[src/rtl/mrs_pkg.sv]
// Shared types and constants for the LDM/STM register-list sequencer.
package mrs_pkg;
  localparam int MRS_LIST_W  = 16;
  localparam int MRS_OUT_W   = 32;
  localparam int MRS_OUT_LSB = 16;
  localparam int MRS_CNT_W   = 5;

  typedef enum logic {MRS_IDLE, MRS_ACTIVE} mrs_state_e;

  function automatic logic [MRS_CNT_W-1:0] popcount16(input logic [15:0] v);
    logic [MRS_CNT_W-1:0] c;
    c = '0;
    for (int i = 0; i < 16; i++) c = c + {{(MRS_CNT_W-1){1'b0}}, v[i]};
    return c;
  endfunction
endpackage

[src/rtl/mrs_pick.sv]
// One-hot isolator: lowest (desc=0) or highest (desc=1) set bit of mask.
module mrs_pick import mrs_pkg::*; #(
  parameter int LIST_W = MRS_LIST_W
) (
  input  logic [LIST_W-1:0] mask,
  input  logic              desc,
  output logic [LIST_W-1:0] oneHot
);
  logic [LIST_W-1:0] rev, revPick, lowPick, highPick;

  // Highest-bit pick is the lowest-bit trick applied to the bit-reversed mask.
  for (genvar i = 0; i < LIST_W; i++) begin : gRev
    assign rev[i]      = mask[LIST_W-1-i];
    assign highPick[i] = revPick[LIST_W-1-i];
  end

  assign lowPick = mask & (-mask);
  assign revPick = rev & (-rev);
  assign oneHot  = desc ? highPick : lowPick;
endmodule

[src/rtl/multi_reg_sequencer.sv]
// Steps through an LDM/STM register list, one one-hot register per Next.
// Optional R15 detect on PcSel when MRS_PC_DETECT_EN is defined.
module multi_reg_sequencer import mrs_pkg::*; #(
  parameter int LIST_W  = MRS_LIST_W,
  parameter int OUT_W   = MRS_OUT_W,
  parameter int OUT_LSB = MRS_OUT_LSB
) (
  input  logic                 Clk,
  input  logic                 Reset_n,
  input  logic                 Load,
  input  logic [LIST_W-1:0]    RegList,
  input  logic                 Desc,
  input  logic                 Next,
  output logic [OUT_W-1:0]     OneHot,
  output logic                 Busy,
  output logic                 Last,
  output logic                 Done,
  output logic                 Empty,
  output logic [MRS_CNT_W-1:0] Count,
  output logic                 PcSel
);
  mrs_state_e        state;
  logic [LIST_W-1:0] mask, pick;
  logic              descQ;

  mrs_pick #(.LIST_W(LIST_W)) uPick (.mask(mask), .desc(descQ), .oneHot(pick));

  always_ff @(posedge Clk or negedge Reset_n) begin
    if (!Reset_n) begin
      state <= MRS_IDLE;
      mask  <= '0;
      descQ <= 1'b0;
      Count <= '0;
      Empty <= 1'b0;
      Done  <= 1'b0;
    end else begin
      Done <= 1'b0;
      // Load wins over Next in any state; an aborted sequence never pulses Done.
      if (Load) begin
        descQ <= Desc;
        Count <= popcount16(RegList);
        mask  <= RegList;
        if (RegList == '0) begin
          Empty <= 1'b1;
          Done  <= 1'b1;
          state <= MRS_IDLE;
        end else begin
          Empty <= 1'b0;
          state <= MRS_ACTIVE;
        end
      end else if (state == MRS_ACTIVE && Next) begin
        mask <= mask & ~pick;
        if (mask == pick) begin
          state <= MRS_IDLE;
          Done  <= 1'b1;
        end
      end
    end
  end

  assign Busy = (state == MRS_ACTIVE);
  assign Last = Busy & (popcount16(mask) == MRS_CNT_W'(1));

  always_comb begin
    OneHot = '0;
    OneHot[OUT_LSB +: LIST_W] = Busy ? pick : '0;
  end

`ifdef MRS_PC_DETECT_EN
  assign PcSel = Busy & pick[LIST_W-1];
`else
  assign PcSel = 1'b0;
`endif
endmodule

[config.mk]
export PLATFORM = asap7
export DESIGN_NAME = multi_reg_sequencer
export DESIGN_NICKNAME = d
export VERILOG_FILES = /design/src/rtl/mrs_pkg.sv /design/src/rtl/mrs_pick.sv /design/src/rtl/multi_reg_sequencer.sv
export SDC_FILE = /design/constraint.sdc
export NUM_CORES = 1
export LEC_CHECK = 0
export BUFFER_PORTS_ARGS = -buffer_cell BUFx2_ASAP7_75t_R
export CORE_UTILIZATION = 55
export CORNER = TC
export DETAILED_ROUTE_END_ITERATION = 12
export PLACE_DENSITY = 0.81
export SETUP_SLACK_MARGIN = 5.0
export SYNTH_ARGS = -nofsm -noshare
export SYNTH_HDL_FRONTEND = slang
export SYNTH_SLANG_ARGS = --single-unit
export TNS_END_PERCENT = 100
[constraint.sdc]
# times in ps, capacitances in fF
create_clock -name Clk -period 690 [get_ports Clk]
set_clock_uncertainty 5 [all_clocks]
set_input_delay 138 -clock Clk [delete_from_list [all_inputs] [get_ports Clk]]
set_output_delay 138 -clock Clk [all_outputs]
set_load 10 [all_outputs]
### Yosys cells after proc, flatten, opt, wreduce, memory -nomap -nowiden

Cells that the tools add are included.

* add/subtract/negate cells: 32
* multipliers: 0
* div/mod/pow operators: 0
* order comparisons: 0
* equality and inequality tests: 2
* shifts and indexed selects: 0
* mux-type cells: 12
* bitwise gates (word level): 5
* reduce and logical (&&, ||, !) cells: 5

Operators by type and width (count)
* $add A5 B1 Y5: 22
* $mux W16: 4
* $and A16 B16 Y16: 3
* $neg A16 Y16: 2
* $eq A16 B16 Y1: 1
* $logic_not A16 Y1: 1
* $not A16 Y16: 1
* $add A4 B1 Y5: 2
* $add A3 B1 Y4: 2
* $mux W1: 8
* $add A2 B1 Y3: 2
* $eq A5 B1 Y1 const B: 1
* $add A1 B1 Y2: 2
* $reduce_bool A2 Y1: 2
* $reduce_and A2 Y1: 1
* $and A1 B1 Y1: 1
* $logic_and A1 B1 Y1: 1

* flip-flop bits (word level): 25
* bits in latches: 0
* memory bits (writable): 0
* bits in read-only memories: 0
* input bits: 21
* output and inout port bits: 42
* word-level logic and storage cells: 62
* memories: 0

### Depth between registers and ports, before layout

Gate-level depths: netlist of run 1.

* word-level depth: 17
* mapped depth: 13
* gate-level depth less buffers: 13

### Modules after synthesis

Synthesis of run 1 repeated with hierarchy kept, for this count alone.

* cells, all modules: 313
* area total of the unflattened synthesis: 38.462 µm²

Modules (own cells, without submodules)
* multi_reg_sequencer: instances 1, cells each 238, area each 31.157 µm², seq. area each 9.477 µm²
* mrs_pick: instances 1, cells each 75, area each 7.305 µm², seq. area each 0.000 µm²

### Worst setup path before layout of run 1

OpenSTA, ideal clock, no wires.

* path kind: input -> register
* start point: input port RegList[1]
* end point: register Count[2]
* setup time: 20.4 ps
* arrival: 578.0 ps
* required time: 664.6 ps
* setup slack: 86.6 ps
* stages: 11
* path buffers: 0
* path through: FAx1 FAx1 INVx1 FAx1 INVx1 FAx1 AND2x2 FAx1 FAx1 AND2x2 AO21x1

* longest elaborated chain between the ends: 15

RTL lines
* start: declaration: RTL line multi_reg_sequencer.sv:11 `input logic [LIST_W-1:0] RegList,`
* $add A1 B1 Y2: RTL line mrs_pkg.sv:13 `for (int i = 0; i < 16; i++) c = c + {{(MRS_CNT_W-1){1'b0}}, v[i]};`
* $add A2 B1 Y3: RTL line mrs_pkg.sv:13
* $add A3 B1 Y4: RTL line mrs_pkg.sv:13
* $add A4 B1 Y5: RTL line mrs_pkg.sv:13
* $add A5 B1 Y5 (11 in a row): RTL line mrs_pkg.sv:13
* end signal: assignment: RTL line multi_reg_sequencer.sv:41 `Count <= popcount16(RegList);`
* end: declaration: RTL line multi_reg_sequencer.sv:19 `output logic [MRS_CNT_W-1:0] Count,`

Every way passes these cells.
A chain may end at the register's enable or synchronous reset.

### Final worst setup path of run 1

Same ends and word-level chain as after synthesis.

==> out/results.tsv, run 1 <==
stage	metric	value	unit
setup_path	worstSetupStartpointType	input port	
setup_path	worstPathMaxFanout	4	
clocking	cts_buffers	3	
sta	setup_viol	0	
power_and_ir_drop	power.density	4670	mW/mm²
floorplanning	num_io_pins	63	
clocking	clk_latency	56	ps
yosys	synth_area_per_cell	0.124	µm²
setup_path	cp_slowest_cell	FAx1	
setup_path	crit_top_cell	FAx1	
grt	grt_pass1_vias	2701	
yosys	synth_cell_types	40	
sta	fin_ws	91.7	ps
floorplanning	dieArea	104	µm²
sta	relSlewSlack	54.6	%
sta	hold_violations	0	
final_layout	final_net_count	382	
yosys	post-synth-top-count-cell	INVx1	
grt	grt_overflow	0	
clocking	htree_levels	1	
detailed_routing	routed_via_density	7.07	
power_and_ir_drop	ir_drop	0.00129	V
sta	worst_pin_slew	145	ps
yosys	synthDominantCellAreaShare	25.5	%
sta	hold_ws	49.9	ps
floorplanning	row_count	30	
yosys	async_flop_share	100	%
setup_path	crit_path_end_kind	flop	
detailed_routing	ant_nets	0	
detailed_routing	firstDrtPassIters	4	
sta	finalSetupTns	0	ps
place	place.gp.congestion	0.568	
setup_path	path_cells	BUFx2 > FAx1 > FAx1 > INVx1 > FAx1 > INVx1 > FAx1 > AND2x2 > FAx1 > FAx1 > AND2x2 > AO21x1	
clocking	post_cts_resized	0	
yosys	syn-cell-area	37.2	µm²
clocking	postCtsSetupRepairBufs	0	
clocking	cts_sinks	25	
setup_path	cp_slowest_stage_delay	86	ps
setup_path	crit_required	724	ps
yosys	synthCells	301	
final_layout	final_util	62.1	%
floorplanning	die_w	10.2	µm
place	dp_worst_setup_slack	28.7	ps
grt	grt_first_pass_wirelength	1250	µm
final_layout	antenna_cells	0	
yosys	ys_top_cells_by_area	DFFASRHQNx1, AOI211x1, FAx1	
detailed_routing	vias	2898	
setup_path	worst-setup-path-type	input port to flop	
sta	fin_crit	598	ps
yosys	ys.flop_type	DFFASRHQNx1	
place	dp.final_hpwl	627	µm
yosys	ys_ff_latch	25	
detailed_routing	drc	0	
clocking	ctsHoldBuffers	0	
setup_path	arrival	632	ps
final_layout	drive_above_1_share	36.0	%
grt	grt.total_usage	9.37	%
sta	layout_worst_path_cycle_share	86.7	%
final_layout	area_growth	10.4	%
floorplanning	die_h	10.2	µm
sta	drv_slew	0	
floorplanning	core	66.0	µm²
yosys	yosys.area.top_type	DFFASRHQNx1	
sta	rsz0062_at_grt	no	
setup_path	crit_family	adder cells	
setup_path	worst-path-buf-inv	3	
yosys	synth-seq-area-share	25.5	%
min_path	hp-class	flop to flop	
place	numPortBuffers	45	
detailed_routing	post_drt_wl_per_cell	1.90	µm
yosys	synth_warnings	1	
yosys	synth_common_cells	INVx1, BUFx2, DFFASRHQNx1, AO21x1, AND2x2	
run	drv_cap	0	
clocking	clk_pin_slew	53	ps
detailed_routing	wirelength	781	µm
clocking	cts_tree	done	
clocking	clock_path_buffers	2	
floorplanning	start_util	56.3	%
status	status	finished, final reports clean	
grt	grt_max_degree	35	
detailed_routing	drt_iter0_markers	58	
sta	fmax	1.67	GHz
power_and_ir_drop	leakage	27.6	nW
power_and_ir_drop	power	0.192	mW
clocking	cts-root-buf	BUFx2	
[layer usage]
layer,routed length [µm],global-route usage (%)
M7,0,0
M3,378,19.0
M5,44,3.50
M4,117,2.92
M6,0,0
M2,241,20.3
[where the power goes]
part	switching [mW]	leakage, nW	internal (mW)
sequential	0.0103	4.31	0.0422
combinational	0.0684	22.9	0.0502
clock	0.0150	0.358	0.00562
[state kept, by name (all words and copies together), names as in the netlist]
signal  flops
mask       16
Done        1
Busy        1
Count       5
Empty       1
descQ       1
[kinds of logic after synthesis]
logic type / after synthesis / synth area share (%)
fa+ha+maj: 15 / 7.25
other cells: 2 / 0.235
buf+inv: 86 / 14.2
simple gates: 86 / 22.8
flops: 25 / 25.5
xor+xnor: 16 / 6.98
compound gates: 71 / 23.1
[through the flow]
stage / std cells / instance area (µm²)
floorplan: 341 / 38.9
global placement: 406 / 40.7
detailed placement: 406 / 40.7
CTS: 410 / 41.0
global route: 410 / 41.0
finish: 410 / 41.0
[final timing paths]
| path | slack [ps] | from | to | depth (start not counted) |
|---|---|---|---|---|
| setup / recovery | 92 | RegList[1] | Count[2]$_DFFE_PN0P_ | 12 |
| hold / removal | 50 | Count[4]$_DFFE_PN0P_ | Count[4]$_DFFE_PN0P_ | 1 |
| setup reg to reg | 300 | descQ$_DFFE_PN0P_ | Done$_DFF_PN0_ | 7 |
| hold reg to reg | 50 | Count[4]$_DFFE_PN0P_ | Count[4]$_DFFE_PN0P_ | 1 |
| max in group asynchronous | 562 | Reset_n | mask[3]$_DFFE_PN0P_ | 1 |
| min in group asynchronous | 83 | Reset_n | Count[4]$_DFFE_PN0P_ | 1 |
[layout make-up]
cell class / count / area, µm²
inverters: 46 / 2.01
tie cells: 42 / 1.84
multi-input cells: 188 / 22.4
repair buffers: 45 / 3.28
flip-flops and latches: 25 / 9.48
clock inverters: 1 / 0.117
clock buffers: 3 / 0.219
well taps: 60 / 1.75
fillers: 381 / 25.0
[cells in the final DEF, fill, tap and decap left out, drive strengths merged, types with 6 or more instances in the layout]
cell type | synthesis | routed
TIELO | 1 | 17
INV | 46 | 47
AO21 | 24 | 24
FA | 10 | 10
TIEHI | 1 | 25
OA21 | 8 | 8
DFFASRHQN | 25 | 25
AND3 | 16 | 16
BUF | 40 | 48
AND2 | 20 | 20
OA211 | 12 | 12
AND5 | 6 | 6
XNOR2 | 14 | 14
OR3 | 8 | 8
AOI211 | 12 | 12
AND4 | 19 | 19
No activity file was read; power rests on OpenSTA's default activity.
==> run 2: changes to the inputs <==
--- a/config.mk
+++ b/config.mk
@@ -6,11 +6,15 @@
 export NUM_CORES = 1
 export LEC_CHECK = 0
 export BUFFER_PORTS_ARGS = -buffer_cell BUFx2_ASAP7_75t_R
-export CORE_UTILIZATION = 55
+export CELL_PAD_IN_SITES_DETAIL_PLACEMENT = 0
+export CELL_PAD_IN_SITES_GLOBAL_PLACEMENT = 1
+export CORE_ASPECT_RATIO = 0.8
+export CORE_UTILIZATION = 43
 export CORNER = TC
 export DETAILED_ROUTE_END_ITERATION = 12
-export PLACE_DENSITY = 0.81
+export PLACE_DENSITY = 0.82
 export SETUP_SLACK_MARGIN = 5.0
+export SLEW_MARGIN = 20
 export SYNTH_ARGS = -nofsm -noshare
 export SYNTH_HDL_FRONTEND = slang
 export SYNTH_SLANG_ARGS = --single-unit
==> run 2 against run 1 <==
Against the previous run: critical path depth unchanged; largest cell class unchanged; critical path type unchanged; wire length is 7.2% higher; combinational power barely moved; largest power group unchanged; first-iteration DRC count shrank 6.9%.
==> out/results.tsv, run 2 (synthesis results as in run 1) <==
stage	metric	value	unit	change
status	status	finished, final reports clean		
grt	grt_first_pass_wirelength	1340	µm	+7.6%
detailed_routing	ant_nets	0		unchanged
power_and_ir_drop	ir_drop	0.00126	V	-2.0%
grt	grt.total_usage	8.06	%	-1.3 points
clocking	cts-root-buf	BUFx2		
detailed_routing	routed_via_density	7.13		+0.83%
detailed_routing	post_drt_wl_per_cell	2.04	µm	+7.2%
power_and_ir_drop	leakage	27.7	nW	+0.56%
detailed_routing	drc	0		unchanged
setup_path	startpoint	RegList[0]		
setup_path	r2r-start	descQ$_DFFE_PN0P_		
sta	fin_crit	610	ps	+12.1 ps
min_path	hp-start	Count[4]$_DFFE_PN0P_		
sta	fmax	1.64	GHz	-2.0%
final_layout	final_common_cell	BUFx2		
final_layout	largest_registers	mask: 16 flops, Count: 5 flops		
run	drv_cap	0		unchanged
final_layout	final_util	49.0	%	-13 points
sta	setup_viol	0		unchanged
final_layout	antenna_cells	0		unchanged
clocking	clock_path_buffers	2		unchanged
clocking	ctsHoldBuffers	0		unchanged
clocking	clk_latency	53	ps	-3 ps
clocking	htree_levels	1		unchanged
final_layout	largest-register	mask		
power_and_ir_drop	p_clk_share	12.6	%	+1.9 points
sta	layout_worst_path_cycle_share	88.5	%	+1.7 points
detailed_routing	vias	2922		+0.83%
final_layout	drive_above_1_share	36.0	%	unchanged
setup_path	worst-setup-path-type	input port to flop		
floorplanning	row_count	30		unchanged
power_and_ir_drop	power	0.196	mW	+2.4%
setup_path	reg2reg_depth	7		unchanged
power_and_ir_drop	p_comb_share	60.5	%	-1.4 points
place	place.gp.congestion	0.584		+2.9%
sta	drv_slew	0		unchanged
setup_path	crit_end	Count[2]$_DFFE_PN0P_		
sta	hold_ws	49.1	ps	-0.782 ps
final_layout	final_net_count	382		unchanged
detailed_routing	drt_iter0_markers	54		-6.9%
setup_path	worstPathMaxFanout	4		unchanged
setup_path	rrSetupSlack	295	ps	-5 ps
setup_path	arrival	643	ps	+10 ps
power_and_ir_drop	p_sw	0.0932	mW	-0.46%
setup_path	r2r_end	Done$_DFF_PN0_		
floorplanning	start_util	44.3	%	-12 points
place	numPortBuffers	45		unchanged
place	dp.final_hpwl	667	µm	+6.4%
power_and_ir_drop	power.density	4770	mW/mm²	+2.2%
setup_path	crit_required	722	ps	-2 ps
floorplanning	num_io_pins	63		unchanged
floorplanning	die_w	12.4	µm	+21%
sta	hold_violations	0		unchanged
setup_path	crit_path_end_kind	flop		
power_and_ir_drop	switching_share	47.5	%	-1.4 points
sta	worst_pin_slew	151	ps	+5.50 ps
final_layout	area_growth	10.6	%	
power_and_ir_drop	p_int	0.103	mW	+5.1%
grt	grt_max_degree	35		unchanged
detailed_routing	wirelength	837	µm	+7.2%
floorplanning	core	84.0	µm²	+27%
min_path	hp-class	flop to flop		
detailed_routing	firstDrtPassIters	2		-2
sta	rsz0062_at_grt	no		
clocking	clk_pin_slew	47	ps	-5 ps
clocking	cts_tree	done		
clocking	postCtsSetupRepairBufs	0		unchanged
power_and_ir_drop	seq_power_share	26.9	%	-0.5 points
clocking	cts_sinks	25		unchanged
clocking	post_cts_resized	0		unchanged
clocking	cts_buffers	3		unchanged
final_layout	layout_common_cells	BUFx2, INVx1, DFFASRHQNx1, TIEHIx1, AO21x1		
sta	relSlewSlack	52.8	%	-1.7 points
grt	grt_overflow	0		unchanged
floorplanning	die_h	10.3	µm	+0.94%
grt	grt_pass1_vias	2678		-0.85%
final_layout	largest_reg_flops	16		unchanged
sta	finalSetupTns	0	ps	unchanged
setup_path	worstSetupStartpointType	input port		
floorplanning	dieArea	128	µm²	+22%
run 2: power by group through the flow:
stage          clock network (mW)  logic [mW]  registers (mW)
3_3_place_gp                    0       0.118          0.0539
3_5_place_dp                    0       0.119          0.0538
6_report                   0.0248       0.119          0.0528
2_1_floorplan                   0       0.115          0.0460
4_1_cts                    0.0246       0.119          0.0525
5_1_grt                    0.0258       0.124          0.0532
run 2: worst min path at each step:
| stage | endpoint | cells past startpoint | slack, ps |
|---|---|---|---|
| 6_report | Count[4]$_DFFE_PN0P_ | 1 | 49 |
| 5_1_grt | Count[4]$_DFFE_PN0P_ | 1 | 52 |
| 4_1_cts | Count[4]$_DFFE_PN0P_ | 1 | 50 |
| 3_5_place_dp | Count[4]$_DFFE_PN0P_ | 1 | 52 |
| 3_3_place_gp | Count[4]$_DFFE_PN0P_ | 1 | 52 |
| 2_1_floorplan | Count[4]$_DFFE_PN0P_ | 1 | 50 |
run 2: routing by layer:
| metal | track usage [%] | wire [µm] | share of wire (%) | up-vias |
|---|---|---|---|---|
| M7 | 0 | 0 | 0 | - |
| M6 | 0 | 0 | 0 | 0 |
| M5 | 1.98 | 32 | 3.8 | 0 |
| M4 | 2.44 | 103 | 12 | 49 |
| M3 | 14.4 | 376 | 45 | 230 |
| M2 | 20.7 | 323 | 39 | 1591 |
| M1 | - | - | - | 1052 |
run 2: layout make-up:
type	instances	area, µm²
fillers	509	42.9
tie cells	42	1.84
well taps	60	1.75
repair buffers	45	3.28
flip-flops and latches	25	9.48
inverters	46	2.01
multi-input cells	188	22.4
clock buffers	4	0.423
run 2: critical path, cell delays in order:
cell and delay [ps]:
BUFx2 21, FAx1 84, FAx1 80, INVx1 22, FAx1 50, INVx1 17, FAx1 60, AND2x2 39
FAx1 33, FAx1 51, AND2x2 28, AO21x1 16
run 2: metrics by stage:
| stage | cells | cell area (µm²) | worst slack (ps) |
|---|---|---|---|
| 6_report | 410 | 41.1 | 79.6 |
| 5_1_grt | 410 | 41.1 | 51.2 |
| 4_1_cts | 410 | 41.1 | 75.0 |
| 3_5_place_dp | 406 | 40.7 | 15.5 |
| 3_3_place_gp | 406 | 40.7 | 36.4 |
| 2_1_floorplan | 341 | 38.9 | 86.6 |
